**src/rtl/reg_cmd_ctrl_if.sv**
```systemverilog
// Command and response handshake bundle for reg_cmd_ctrl.
// The command source drives through master; the controller uses slave.
interface reg_cmd_ctrl_if #(
    parameter int WIDTH = 32
);
    logic             cmd_valid;
    logic             cmd_ready;
    logic [1:0]       cmd_op;
    logic [WIDTH-1:0] cmd_data;
    logic             rsp_valid;
    logic             rsp_ready;
    logic [WIDTH-1:0] rsp_data;
    logic             rsp_err;

    modport master (
        output cmd_valid, cmd_op, cmd_data, rsp_ready,
        input  cmd_ready, rsp_valid, rsp_data, rsp_err
    );

    modport slave (
        input  cmd_valid, cmd_op, cmd_data, rsp_ready,
        output cmd_ready, rsp_valid, rsp_data, rsp_err
    );
endinterface

```
**src/rtl/reg_cmd_ctrl.sv**
```systemverilog
// Command-driven controller for one data register. Issues write/increment/
// clear strobes, keeps a shadow of the expected register contents, compares
// the read-back against it after every command and returns the result.
module reg_cmd_ctrl #(
    parameter int WIDTH = 32,
    parameter int ERRW  = 8
) (
    input  logic             clk,
    input  logic             rst_s,
    reg_cmd_ctrl_if.slave    bus,
    output logic             reg_we,
    output logic             reg_inc,
    output logic             reg_clr,
    output logic [WIDTH-1:0] reg_din,
    input  logic [WIDTH-1:0] reg_dout,
    output logic [ERRW-1:0]  err_cnt
);

    localparam logic [1:0] OP_READ  = 2'b00;
    localparam logic [1:0] OP_WRITE = 2'b01;
    localparam logic [1:0] OP_INC   = 2'b10;
    localparam logic [1:0] OP_CLEAR = 2'b11;

    typedef enum logic [1:0] {
        IDLE  = 2'd0,
        ISSUE = 2'd1,
        CHECK = 2'd2,
        RESP  = 2'd3
    } state_t;

    state_t           state_reg;
    state_t           state_next;
    logic [1:0]       op_reg;
    logic [WIDTH-1:0] data_reg;
    logic [3:0]       cnt_reg;       // remaining increment strobes minus one
    logic [WIDTH-1:0] shadow_reg;
    logic [WIDTH-1:0] rsp_data_reg;
    logic             rsp_err_reg;
    logic [ERRW-1:0]  err_cnt_reg;

    logic accept;
    logic strobe_we;
    logic strobe_inc;
    logic strobe_clr;
    logic mismatch;

    // State register; reset abandons any command in flight.
    always_ff @(posedge clk) begin
        if (rst_s) begin
            state_reg <= IDLE;
        end else begin
            state_reg <= state_next;
        end
    end

    // Next-state and strobe decode; strobes depend only on registered state.
    always_comb begin
        state_next = state_reg;
        accept     = 1'b0;
        strobe_we  = 1'b0;
        strobe_inc = 1'b0;
        strobe_clr = 1'b0;
        case (state_reg)
            IDLE: begin
                if (bus.cmd_valid) begin
                    accept     = 1'b1;
                    state_next = (bus.cmd_op == OP_READ) ? CHECK : ISSUE;
                end
            end
            ISSUE: begin
                case (op_reg)
                    OP_WRITE: begin
                        strobe_we  = 1'b1;
                        state_next = CHECK;
                    end
                    OP_CLEAR: begin
                        strobe_clr = 1'b1;
                        state_next = CHECK;
                    end
                    OP_INC: begin
                        strobe_inc = 1'b1;
                        if (cnt_reg == 4'd0) begin
                            state_next = CHECK;
                        end
                    end
                    default: begin
                        state_next = CHECK;
                    end
                endcase
            end
            CHECK: begin
                state_next = RESP;
            end
            RESP: begin
                if (bus.rsp_ready) begin
                    state_next = IDLE;
                end
            end
            default: begin
                state_next = IDLE;
            end
        endcase
    end

    // Latch the command fields and count down increment repeats.
    always_ff @(posedge clk) begin
        if (rst_s) begin
            op_reg   <= OP_READ;
            data_reg <= '0;
            cnt_reg  <= 4'd0;
        end else if (accept) begin
            op_reg   <= bus.cmd_op;
            data_reg <= bus.cmd_data;
            cnt_reg  <= bus.cmd_data[3:0];
        end else if (strobe_inc) begin
            cnt_reg  <= cnt_reg - 4'd1;
        end
    end

    // Shadow tracks what the register should hold after each strobe.
    always_ff @(posedge clk) begin
        if (rst_s) begin
            shadow_reg <= '0;
        end else if (strobe_we) begin
            shadow_reg <= data_reg;
        end else if (strobe_clr) begin
            shadow_reg <= '0;
        end else if (strobe_inc) begin
            shadow_reg <= shadow_reg + WIDTH'(1);
        end
    end

    assign mismatch = (reg_dout != shadow_reg);

    // Capture the read-back in CHECK and hold it through RESP.
    always_ff @(posedge clk) begin
        if (rst_s) begin
            rsp_data_reg <= '0;
            rsp_err_reg  <= 1'b0;
        end else if (state_reg == CHECK) begin
            rsp_data_reg <= reg_dout;
            rsp_err_reg  <= mismatch;
        end
    end

    // Saturating mismatch counter, cleared only by reset.
    always_ff @(posedge clk) begin
        if (rst_s) begin
            err_cnt_reg <= '0;
        end else if ((state_reg == CHECK) && mismatch && (err_cnt_reg != {ERRW{1'b1}})) begin
            err_cnt_reg <= err_cnt_reg + ERRW'(1);
        end
    end

    // Write data is gated so the bus reads zero whenever no write strobe is up.
    generate
        for (genvar gi = 0; gi < WIDTH; gi++) begin : g_din
            assign reg_din[gi] = data_reg[gi] & strobe_we;
        end
    endgenerate

    assign reg_we        = strobe_we;
    assign reg_inc       = strobe_inc;
    assign reg_clr       = strobe_clr;
    assign err_cnt       = err_cnt_reg;
    assign bus.cmd_ready = (state_reg == IDLE);
    assign bus.rsp_valid = (state_reg == RESP);
    assign bus.rsp_data  = rsp_data_reg;
    assign bus.rsp_err   = rsp_err_reg;

endmodule
```
**src/flat_wrapper.sv**
```systemverilog
// flat-port wrapper written by rule: the top's interface ports become plain ports
module reg_cmd_ctrl_flat 
#(
    parameter int WIDTH = 32,
    parameter int ERRW  = 8
)
  (clk, rst_s, reg_we, reg_inc, reg_clr, reg_din, reg_dout, err_cnt, bus_cmd_valid, bus_cmd_op, bus_cmd_data, bus_rsp_ready, bus_cmd_ready, bus_rsp_valid, bus_rsp_data, bus_rsp_err);
  reg_cmd_ctrl_if #(.WIDTH(WIDTH)) bus_i ();
  input  logic clk;
  input  logic rst_s;
  output logic reg_we;
  output logic reg_inc;
  output logic reg_clr;
  output logic [WIDTH-1:0] reg_din;
  input  logic [WIDTH-1:0] reg_dout;
  output logic [ERRW-1:0] err_cnt;
  input wire logic [$bits(bus_i.cmd_valid)-1:0] bus_cmd_valid;
  input wire logic [$bits(bus_i.cmd_op)-1:0] bus_cmd_op;
  input wire logic [$bits(bus_i.cmd_data)-1:0] bus_cmd_data;
  input wire logic [$bits(bus_i.rsp_ready)-1:0] bus_rsp_ready;
  output wire logic [$bits(bus_i.cmd_ready)-1:0] bus_cmd_ready;
  output wire logic [$bits(bus_i.rsp_valid)-1:0] bus_rsp_valid;
  output wire logic [$bits(bus_i.rsp_data)-1:0] bus_rsp_data;
  output wire logic [$bits(bus_i.rsp_err)-1:0] bus_rsp_err;
  assign bus_i.cmd_valid = bus_cmd_valid;
  assign bus_i.cmd_op = bus_cmd_op;
  assign bus_i.cmd_data = bus_cmd_data;
  assign bus_i.rsp_ready = bus_rsp_ready;
  assign bus_cmd_ready = bus_i.cmd_ready;
  assign bus_rsp_valid = bus_i.rsp_valid;
  assign bus_rsp_data = bus_i.rsp_data;
  assign bus_rsp_err = bus_i.rsp_err;
  reg_cmd_ctrl #(.WIDTH(WIDTH), .ERRW(ERRW)) u_core (.clk(clk), .rst_s(rst_s), .bus(bus_i), .reg_we(reg_we), .reg_inc(reg_inc), .reg_clr(reg_clr), .reg_din(reg_din), .reg_dout(reg_dout), .err_cnt(err_cnt));
endmodule
```
**config.mk**
```make
export PLATFORM = ihp-sg13g2
export DESIGN_NAME = reg_cmd_ctrl_flat
export DESIGN_NICKNAME = d
export VERILOG_FILES = /design/src/rtl/reg_cmd_ctrl_if.sv /design/src/rtl/reg_cmd_ctrl.sv /design/src/flat_wrapper.sv
export SDC_FILE = /design/constraint.sdc
export NUM_CORES = 1
export LEC_CHECK = 0
export BUFFER_PORTS_ARGS = -buffer_cell sg13g2_buf_4
export CORE_ASPECT_RATIO = 1.25
export CORE_MARGIN = 22
export CORE_UTILIZATION = 61
export DETAILED_ROUTE_END_ITERATION = 8
export PLACE_DENSITY_LB_ADDON = 0.15
export SLEW_MARGIN = 20
export SYNTH_ARGS = -nofsm -noshare
export SYNTH_HDL_FRONTEND = slang
export SYNTH_SLANG_ARGS = --single-unit
```
**constraint.sdc**
```tcl
create_clock -name clk -period 2.4 [get_ports clk]
set_input_delay 0.24 -clock clk [delete_from_list [all_inputs] [get_ports clk]]
set_output_delay 0.24 -clock clk [all_outputs]
set_load 0.05 [all_outputs]
```
# Word level (Yosys, flattened, before mapping)
# Index checks and enable logic that the tools add are counted.
dict set report totals {
  ff_bits 113
  inputBits 70
  out_inout_bits 78
  word_cells 81
}
dict set report classes {
  addsub 3
  eq_ne 11
  n_mux 19
  n_bitwise 32
  n_reduce_logical 8
}
# cell count
set op_table {}
lappend op_table {{32-bit 2-to-1 mux} 3}
lappend op_table {{32-bit by 1-bit adder with 32-bit output, second input constant} 1}
lappend op_table {{1-bit AND} 32}
lappend op_table {{32-bit != test} 1}
lappend op_table {{2-bit 2-to-1 mux} 5}
lappend op_table {{8-bit by 1-bit adder with 8-bit output, second input constant} 1}
lappend op_table {{2-bit == test, second input constant} 4}
lappend op_table {{1-bit 2-to-1 mux} 8}
lappend op_table {{4-bit 2-to-1 mux} 2}
lappend op_table {{8-bit != test, second input constant} 1}
lappend op_table {{2-bit case mux with 4 select lines} 1}
lappend op_table {{2-bit by 1-bit == test with 1-bit output, second input constant} 2}
lappend op_table {{2-bit zero test} 2}
lappend op_table {{4-bit zero test} 1}
lappend op_table {{2-bit != test, second input constant} 2}
lappend op_table {{4-bit by 1-bit subtractor with 4-bit output, second input constant} 1}
lappend op_table {{3-bit by 2-bit != test with 1-bit output, second input constant} 1}
lappend op_table {{3-bit AND reduction} 1}
lappend op_table {{3-bit nonzero test} 1}
lappend op_table {{1-bit logical AND} 2}
lappend op_table {{2-bit nonzero test} 1}

# Depth between registers and ports, before layout
# Gate-level depths: netlist of the first run.
dict set report depth {
  word_depth 6
  ltp_mapped 9
  depth_no_buf 6
}

# Worst setup path after synthesis of the first run
# Ideal clock, no wire load.
dict set report synth_timing {
  path_type {flip-flop to output port}
  from {register u_core.state_reg[0]}
  to {output reg_din[29]}
  arrival_time_ns 1.113
  slack_ns 1.047
  stages_incl_launch_ff 9
  path_cell_list {dfrbpq_1 buf_4 nor2b_1 buf_2 and2_1 buf_4 buf_2 nand2_1 inv_1}
}
dict set report synth_between {
  elab_chain_len 3
}
# item line_no
set synth_rtl {}
lappend synth_rtl {{start: declaration} reg_cmd_ctrl.sv:31} ;# state_t state_reg;
lappend synth_rtl {{start signal: assignment} reg_cmd_ctrl.sv:52} ;# state_reg <= state_next;
lappend synth_rtl {{2-bit by 1-bit == test with 1-bit output} reg_cmd_ctrl.sv:63} ;# case (state_reg)
lappend synth_rtl {{1-bit 2-to-1 mux} reg_cmd_ctrl.sv:63}
lappend synth_rtl {{named net reg_we} flat_wrapper.sv:11} ;# output logic reg_we;
lappend synth_rtl {{1-bit AND} reg_cmd_ctrl.sv:158} ;# assign reg_din[gi] = data_reg[gi] & strobe_we;
lappend synth_rtl {{end: declaration} flat_wrapper.sv:14} ;# output logic [WIDTH-1:0] reg_din;
# The timed path passes the listed nets, and every way through them passes these cells.

# Worst setup path in the final report of the first run
dict set report layout_timing {
  from {register u_core.op_reg[0]}
  to {output reg_din[19]}
}
dict set report layout_between {
  elab_chain_len 4
}
# item line_no
set layout_rtl {}
lappend layout_rtl {{start: declaration} reg_cmd_ctrl.sv:33} ;# logic [1:0] op_reg;
lappend layout_rtl {{start signal: assignment} reg_cmd_ctrl.sv:112} ;# op_reg <= bus.cmd_op;
lappend layout_rtl {{2-bit by 1-bit == test with 1-bit output} reg_cmd_ctrl.sv:71} ;# case (op_reg)
lappend layout_rtl {{1-bit 2-to-1 mux} reg_cmd_ctrl.sv:71}
lappend layout_rtl {{1-bit 2-to-1 mux} reg_cmd_ctrl.sv:63}
lappend layout_rtl {{1-bit AND} reg_cmd_ctrl.sv:158}
# No other way between the ends.

==> results of run 1 <==
-- synthesized netlist by cell type, types with 18 or more instances --
library cell | count | area share (%)
nor2_1 | 25 | 1.5
nor3_1 | 20 | 1.5
dfrbpq_1 | 113 | 46
buf_1 | 36 | 2.2
nand3_1 | 21 | 1.6
inv_1 | 18 | 0.82
xor2_1 | 33 | 4.0
nor4_1 | 18 | 1.6
buf_2 | 25 | 1.9
a21oi_1 | 112 | 8.5
nand2_1 | 156 | 9.5
o21ai_1 | 37 | 2.8
and2_1 | 43 | 3.3
-- cell families after synthesis --
| family | Yosys count |
|---|---|
| DFF | 113 |
| and+or+nand+nor | 350 |
| buffers and inverters | 99 |
| other | 1 |
| muxes | 9 |
| xor gates and xnor gates | 34 |
| AOI/OAI and AO/OA | 174 |
-- worst reg2reg max path, stage delays in order (launching register included) --
cell and delay, ns:
dfrbpq_1 0.27, and4_1 0.26, nand4_1 0.36, nor3_2 0.33
a221oi_1 0.19, nor4_2 0.14
-- metrics by stage --
stage	power, W	cell area, um^2	hold WS, ns	utilization [%]
after floorplan	0.003123	12780	0.2766	-
after global placement	0.003321	14460	0.2890	74.77
after detailed placement	0.003338	14460	0.2925	74.77
after CTS	0.006107	16050	0.03120	82.96
after global routing	0.006276	16050	0.01779	82.96
final	0.006117	16050	0.04793	82.96
-- power groups by stage --
stage | logic [W] | registers, W | clock network, W
floorplan | 0.000292 | 0.00283 | 0
global placement | 0.000541 | 0.00278 | 0
detailed placement | 0.000553 | 0.00278 | 0
CTS | 0.000564 | 0.00277 | 0.00277
global route | 0.000617 | 0.00278 | 0.00288
finish | 0.000570 | 0.00277 | 0.00278
-- per-layer routing --
metal   share of wire [%]  wire length, um
Metal4                7.8             2367
Metal3                 41            12520
Metal5               0.18               55
Metal2                 51            15280
-- path summary, 6_finish.rpt --
check	start	end	slack (ns)	cells past startpoint
setup / recovery	u_core.op_reg[0]	reg_din[19]	0.51	6
hold / removal	bus_cmd_data[17]	u_core.data_reg[17]	0.05	3
setup reg to reg	u_core.shadow_reg[0]	u_core.shadow_reg[31]	0.72	5
hold reg to reg	u_core.data_reg[2]	u_core.data_reg[2]	0.30	2
-- final cells by class --
| type | instances | area (um^2) |
|---|---|---|
| timing repair buffer | 205 | 2555 |
| tie | 113 | 820.1 |
| inverter | 18 | 97.98 |
| fill | 733 | 3295 |
| clock inverter | 15 | 81.65 |
| clock buffer | 49 | 1504 |
| sequential | 113 | 5536 |
| multi-input combinational | 567 | 5452 |
==> flow_metrics.tcl, run 1 <==
set metrics [dict create \
    pwr-share-comb_pct 9.3 \
    antenna_found_initial 0 \
    antenna_cells 0 \
    synth_xor_area_share_pct 4.124 \
    final-hold-violation-count 0 \
    crit_fanout 8 \
    clkPwrFrac_pct 45.4 \
    clock_sinks 113 \
    crit_slowest_cell "dfrbpq_1" \
    path_class "reg -> out" \
    use_metal3_pct 17.23 \
    die_h_um 200.6 \
    cts_max_level 5 \
    drt_iter0_drc 574 \
    final_nets 1137 \
    violations "fanout limit" \
    hp-class "in -> reg" \
    setup_viol_count_final 0 \
    critPathArrivalTime_ns 1.65 \
    final_antenna_net_count 0 \
    cts_resized 0 \
    gp_congestion 0.5460 \
    fin_skew_ns 0.004614 \
    hpwl_um 23060 \
    worst_slack_ns 0.5132 \
    place_ws_ns 0.8343 \
    synth_ff_type "dfrbpq_1" \
    start_kind "flip-flop" \
    grt_usage_pct 11.94 \
    synthDistinctLibCells 34 \
    grt_max_degree 17 \
    path_delay_family "buffers and inverters" \
    use_metal2_pct 31.35 \
    p_leak_nw 337.7 \
    area_growth_pct 34.10 \
    clock_path_buffers 3 \
    finalCriticalPeriod_ns 1.887 \
    grt_busiest_layer "Metal2" \
    dr_total_vias 6665 \
    path_cells "nor2b_1 > and2_1 > buf_1 > buf_1 > and2_1 > buf_4" \
    powerDensity_mw_per_mm2 381.2 \
    p_int_w 0.004914 \
    dieArea_mm2 0.03395 \
    grt_pass1_wl_um 45840 \
    drive_gt1_share_pct 19.07 \
    synth_compound_area_share_pct 14.13 \
    vias_per_cell 6.171 \
    first_pass_iters 5 \
    tap_cells 0 \
    final_common_cell "nand2_1" \
    overflow 0 \
    mostFrequentLayoutCells "156 x nand2_1, 147 x buf_4, 113 x dfrbpq_1, 113 x tiehi, 112 x a21oi_1" \
    holdBufCountCts 0 \
    syn_area_per_cell_um2 15.34 \
    first_global_vias 6490 \
    synth_comb_area_leader "simple AND/OR/NAND/NOR gates" \
    max_slew_margin_pct 85.36 \
    slowest_delay_ns 0.24 \
    synth_mux_area_share_pct 1.365 \
    port_buffers 147 \
    layout.cells.non_filler 1080 \
    status "complete, but fails checks" \
    yosysWarnings 1 \
    core_area_mm2 0.01934 \
    syn_area_mm2 0.01197 \
    synthCells 780 \
    drc_errors 0 \
    clk_latency_ns 0.36 \
    row_count 41 \
    wl_per_cell_um 27.98 \
    ys_seq_elements 113 \
    start_util_pct 61.87 \
    place_inst 1016 \
    fmax_mhz 530.0 \
    io_pins 148 \
    root_buffer "buf_8" \
    die_x_um 169.3 \
    seqPwrFrac_pct 45.3 \
    worst_pin_slew_ns 0.3670 \
    grt_use_metal4_pct 1.095 \
    post-route-period-util_pct 78.62 \
    crit_buf_inv 3 \
    switching_power_w 0.001203 \
    yosysSeqAreaShare_pct 46.26 \
    tns_ns 0 \
    cts_tree "built" \
    cp-end-kind "output pin" \
    max_cap_violations 0 \
    synth_simple_gate_area_share_pct 25.94 \
    slew_violations 0 \
    totalWireLength_um 30220 \
    p_sw_share_pct 19.67 \
    cts_buffers 49 \
    vdd_drop_max_mv 7.143 \
    drv_fanout 1 \
    crit_required_ns 2.16 \
    clk_pin_slew_worst_paths_ns 0.02 \
    rsz0062_at_grt "no" \
    cts_setup_buffers 0 \
]
(Power assumes the default switching activity.)
==> inputs of run 2 (changes only) <==
- CORE_UTILIZATION: 61 -> 51
- clock period: 2.4 -> 1.7 ns (I/O delays scaled with it)
==> run 2 against run 1 <==
Net effect:
- the run still ends with fanout limit unresolved
- clock skew up 0.0013 ns
- worst setup slack worse by 0.40 ns
- sequential cell count did not move
- utilization fell by 8.7 points
- cell area rose by 7.7%
- die area up 15%
- sequential share of layout area shrank 2.5 points
- routed wire length increased by 1.9%
- clock-buffer cell count unchanged
==> flow_metrics.tcl, run 2 (synthesis gave the netlist of run 1 again) <==
set metrics [dict create \
    drv_fanout 1 \
    num-fill-cells 1012 \
    violations "fanout limit" \
    critPathArrivalTime_ns 1.42 \
    start_util_pct 51.42 \
    cts_tree "built" \
    vias_per_cell 5.674 \
    area_growth_pct 44.47 \
    post-route-period-util_pct 93.37 \
    final_antenna_net_count 0 \
    antenna_found_initial 0 \
    clk_pin_slew_worst_paths_ns 0.03 \
    wl_metal2_um 16740 \
    io_pins 148 \
    die_h_um 215.3 \
    clk_latency_ns 0.37 \
    die_x_um 181.0 \
    wl_metal4_um 1321 \
    final_nets 1222 \
    cts_max_level 5 \
    powerDensity_mw_per_mm2 505.2 \
    dieArea_mm2 0.03896 \
    fmax_mhz 630.0 \
    finalPower_w 0.008733 \
    antenna_cells 0 \
    grt_usage_pct 10.78 \
    fin_skew_ns 0.005947 \
    start_kind "flip-flop" \
    hpwl_um 22920 \
    core_area_mm2 0.02327 \
    wl_per_cell_um 26.43 \
    metal3_length_um 12740 \
    row_count 45 \
    final_common_cell "nand2_1" \
    tap_cells 0 \
    cts_buffers 49 \
    setup_viol_count_final 0 \
    clock_path_buffers 3 \
    worst_pin_slew_ns 0.3496 \
    overflow 0 \
    totalWireLength_um 30790 \
    worst_slack_ns 0.1126 \
    vdd_drop_max_mv 10.41 \
    mostFrequentLayoutCells "156 x nand2_1, 147 x buf_4, 113 x tiehi" \
    clock_sinks 113 \
    first_pass_iters 5 \
    tns_ns 0 \
    first_global_vias 6678 \
    root_buffer "buf_8" \
    crit_required_ns 1.53 \
    drt_iter0_drc 279 \
    port_buffers 147 \
    status "complete, but fails checks" \
    cp-end-kind "output pin" \
    rsz0062_at_grt "no" \
    max_cap_violations 0 \
    hp-class "in -> reg" \
    finalCriticalPeriod_ns 1.587 \
    final_util_pct 74.29 \
    gp_congestion 0.5727 \
    final-hold-violation-count 0 \
    place_ws_ns 0.2534 \
    path_class "reg -> out" \
    grt_max_degree 17 \
    p_leak_nw 521.3 \
    crit_fanout 8 \
    dr_total_vias 6610 \
    slew_violations 0 \
    grt_pass1_wl_um 47400 \
    drive_gt1_share_pct 18.88 \
    drc_errors 0 \
    max_slew_margin_pct 86.06 \
]
==> run 2: area by class of cell <==
type	count	area, um^2	area share, %
flip-flops and latches	113	5538	32.03
multi-input cells	567	5460	31.58
repair buffers	290	3787	21.90
clock buffers	49	1504	8.701
tie cells	113	820.1	4.744
inverters	18	97.98	0.5668
clock inverters	15	81.65	0.4723
==> run 2: metal layers <==
metal   global-route usage (%)  part of all wire (%)  vias up
Metal3                   15.45                    41      188
Metal1                       -                     -     3404
Metal5                       0                     0        -
Metal4                  0.5697                   4.3        0
Metal2                   29.00                    54     3018
==> run 2: worst paths after layout <==
| kind | startpoint | endpoint | cells after the start | slack (ns) |
|---|---|---|---|---|
| min reg2reg | u_core.data_reg[25] | u_core.data_reg[25] | 2 | 0.29 |
| max reg2reg | u_core.shadow_reg[11] | u_core.shadow_reg[30] | 7 | 0.20 |
| min | reg_dout[30] | u_core.bus.rsp_data[30] | 3 | 0.02 |
| max | u_core.op_reg[0] | reg_din[19] | 7 | 0.11 |
==> run 2: per-stage QoR <==
step	cell area, um^2	hold WS, ns	cells
after floorplan	12780	0.2758	892
after global placement	14620	0.2862	1034
after detailed placement	14620	0.2904	1034
after CTS	17260	0.009158	1162
after global routing	17290	0.0008467	1165
final	17290	0.01822	1165
==> run 2: power by group <==
group          total, W  internal [W]  switching [W]
clock network   0.00391       0.00281        0.00110
registers       0.00391       0.00382      0.0000844
logic          0.000913      0.000398       0.000515
==> run 2: critical path: stages, from the launching register on <==
cell	delay, ns
dfrbpq_2	0.22
nor2b_2	0.13
and2_1	0.13
buf_8	0.09
buf_2	0.07
buf_2	0.11
and2_1	0.14
buf_4	0.15
==> run 2: what timing repair did <==
item,CTS,global route
setup buffers,0,3
endpoints found under the hold margin,65,0
resized for setup,3,4
pin swaps,0,1
endpoints found under the setup margin,14,15
hold buffers,64,0
==> inputs of run 3 (changes only) <==
- REMOVE_ABC_BUFFERS: default -> 1
==> run 3 against run 2 <==
Net effect:
- global-route usage down 0.32 points
- total power about the same
- cell area up 0.48%
- hold slack better by 0.036 ns
- clock skew about the same
- largest power group is now clock
- via count down 1.6%
- clock power about the same
- first-iteration DRC count up 3.9%
- non-clock buffer count up 3
- the flow still finishes with violations (fanout limit)
- critical endpoint is now reg_din[27]
- fmax up 0.66%
- highest routed layer is now Metal5
==> flow_metrics.tcl, run 3 (synthesis gave the netlist of run 1 again) <==
set metrics [dict create \
    max_cap_violations 0 \
    dr_total_vias 6505 \
    gp_congestion 0.5532 \
    wl_metal4_um 1330 \
    clk_latency_ns 0.37 \
    max_slew_margin_pct 86.70 \
    final_util_pct 74.65 \
    port_buffers 147 \
    final_common_cell "nand2_1" \
    critPathArrivalTime_ns 1.41 \
    clock_sinks 113 \
    grt_max_degree 17 \
    final_antenna_net_count 0 \
    hpwl_um 22160 \
    drv_fanout 1 \
    tap_cells 0 \
    drive_gt1_share_pct 19.26 \
    path_delay_family "simple AND/OR/NAND/NOR gates" \
    dieArea_mm2 0.03896 \
    min-delay-start "bus_cmd_valid" \
    wl_per_cell_um 25.34 \
    powerDensity_mw_per_mm2 503.0 \
    crit_required_ns 1.53 \
    tns_ns 0 \
    totalWireLength_um 29600 \
    path_cells "nor2b_2 > and2_2 > buf_8 > buf_1 > and2_1 > buf_4" \
    start_util_pct 51.42 \
    worst_pin_slew_ns 0.3334 \
    hp-class "in -> reg" \
    path_class "reg -> out" \
    vias_per_cell 5.569 \
    slew_violations 0 \
    num-fill-cells 1048 \
    cts_buffers 49 \
    grt_usage_pct 10.45 \
    crit_slowest_cell "dfrbpq_1" \
    area_growth_pct 45.17 \
    die_h_um 215.3 \
    root_buffer "buf_8" \
    place_ws_ns 0.2469 \
    p_leak_nw 507.1 \
    antenna_found_initial 0 \
    status "complete, but fails checks" \
    wl_metal2_um 15890 \
    cts_tree "built" \
    worst_slack_ns 0.1231 \
    overflow 0 \
    cp-startpoint "u_core.state_reg[0]" \
    antenna_cells 0 \
    drt_iter0_drc 290 \
    clock_path_buffers 3 \
    die_x_um 181.0 \
    mostFrequentLayoutCells "155 x nand2_1, 149 x buf_4, 113 x tiehi" \
    final_nets 1225 \
    violations "fanout limit" \
    top_layer "Metal5" \
    core_area_mm2 0.02327 \
    setup_viol_count_final 0 \
    first_pass_iters 4 \
    drc_errors 0 \
    vdd_drop_max_mv 10.50 \
    final-hold-violation-count 0 \
    crit_buf_inv 3 \
    cp-end-kind "output pin" \
    metal3_length_um 12340 \
    rsz0062_at_grt "no" \
    start_kind "flip-flop" \
    finalCriticalPeriod_ns 1.577 \
    fin_skew_ns 0.005458 \
    io_pins 148 \
    clk_pin_slew_worst_paths_ns 0.02 \
    r2r-start "u_core.shadow_reg[11]" \
    row_count 45 \
    slowest_delay_ns 0.20 \
    fmax_mhz 634.1 \
    first_global_vias 6643 \
    post-route-period-util_pct 92.76 \
    cts_max_level 5 \
    crit_fanout 7 \
    grt_pass1_wl_um 46210 \
    hold_ws_ns 0.05455 \
]
run 3: repair_timing:
action | 4_1_cts | 5_1_grt
resized for setup | 1 | 3
pin swaps | 0 | 1
endpoints found under the setup margin | 25 | 30
cloned | 0 | 0
endpoints found under the hold margin | 71 | 0
hold buffers | 67 | 0
setup buffers | 0 | 5
run 3: stage by stage:
| step | instance area [um^2] | cells | power (W) |
|---|---|---|---|
| 2_1_floorplan | 11910 | 811 | 0.004336 |
| 3_3_place_gp | 14640 | 1032 | 0.004726 |
| 3_5_place_dp | 14640 | 1032 | 0.004735 |
| 4_1_cts | 17330 | 1163 | 0.008750 |
| 5_1_grt | 17370 | 1168 | 0.009009 |
| 6_report | 17370 | 1168 | 0.008737 |
run 3: cell type report:
| class | instances | area, um^2 | share of cell area, % |
|---|---|---|---|
| Clock buffer | 49 | 1504 | 8.659 |
| Clock inverter | 15 | 81.65 | 0.4700 |
| Inverter | 18 | 97.98 | 0.5640 |
| Multi-Input combinational cell | 567 | 5461 | 31.44 |
| Sequential cell | 113 | 5538 | 31.88 |
| Tie cell | 113 | 820.1 | 4.721 |
| Timing Repair Buffer | 293 | 3868 | 22.27 |
run 3: metal layers:
metal	up-vias	track usage, %
Metal1	3408	-
Metal2	2894	28.05
Metal3	201	15.14
Metal4	2	0.4154
Metal5	-	0
run 3: worst paths after layout:
check / slack [ns] / depth (start not counted) / end
worst max register to register: 0.22 / 6 / u_core.shadow_reg[26]
worst max-delay path: 0.12 / 6 / reg_din[27]
worst min-delay path: 0.05 / 3 / u_core.state_reg[0]
worst min register to register: 0.29 / 2 / u_core.data_reg[10]
run 3: where the power goes:
part	switching [W]	internal, W	total, W
clock network	0.00110	0.00281	0.00391
registers	0.0000821	0.00382	0.00390
logic	0.000508	0.000416	0.000924
run 3: tightest hold or removal path: cells and delay by family:
family | cells | cell delay, ns
AND/OR/NAND/NOR | 2 | 0.14
buffers and inverters | 1 | 0.06
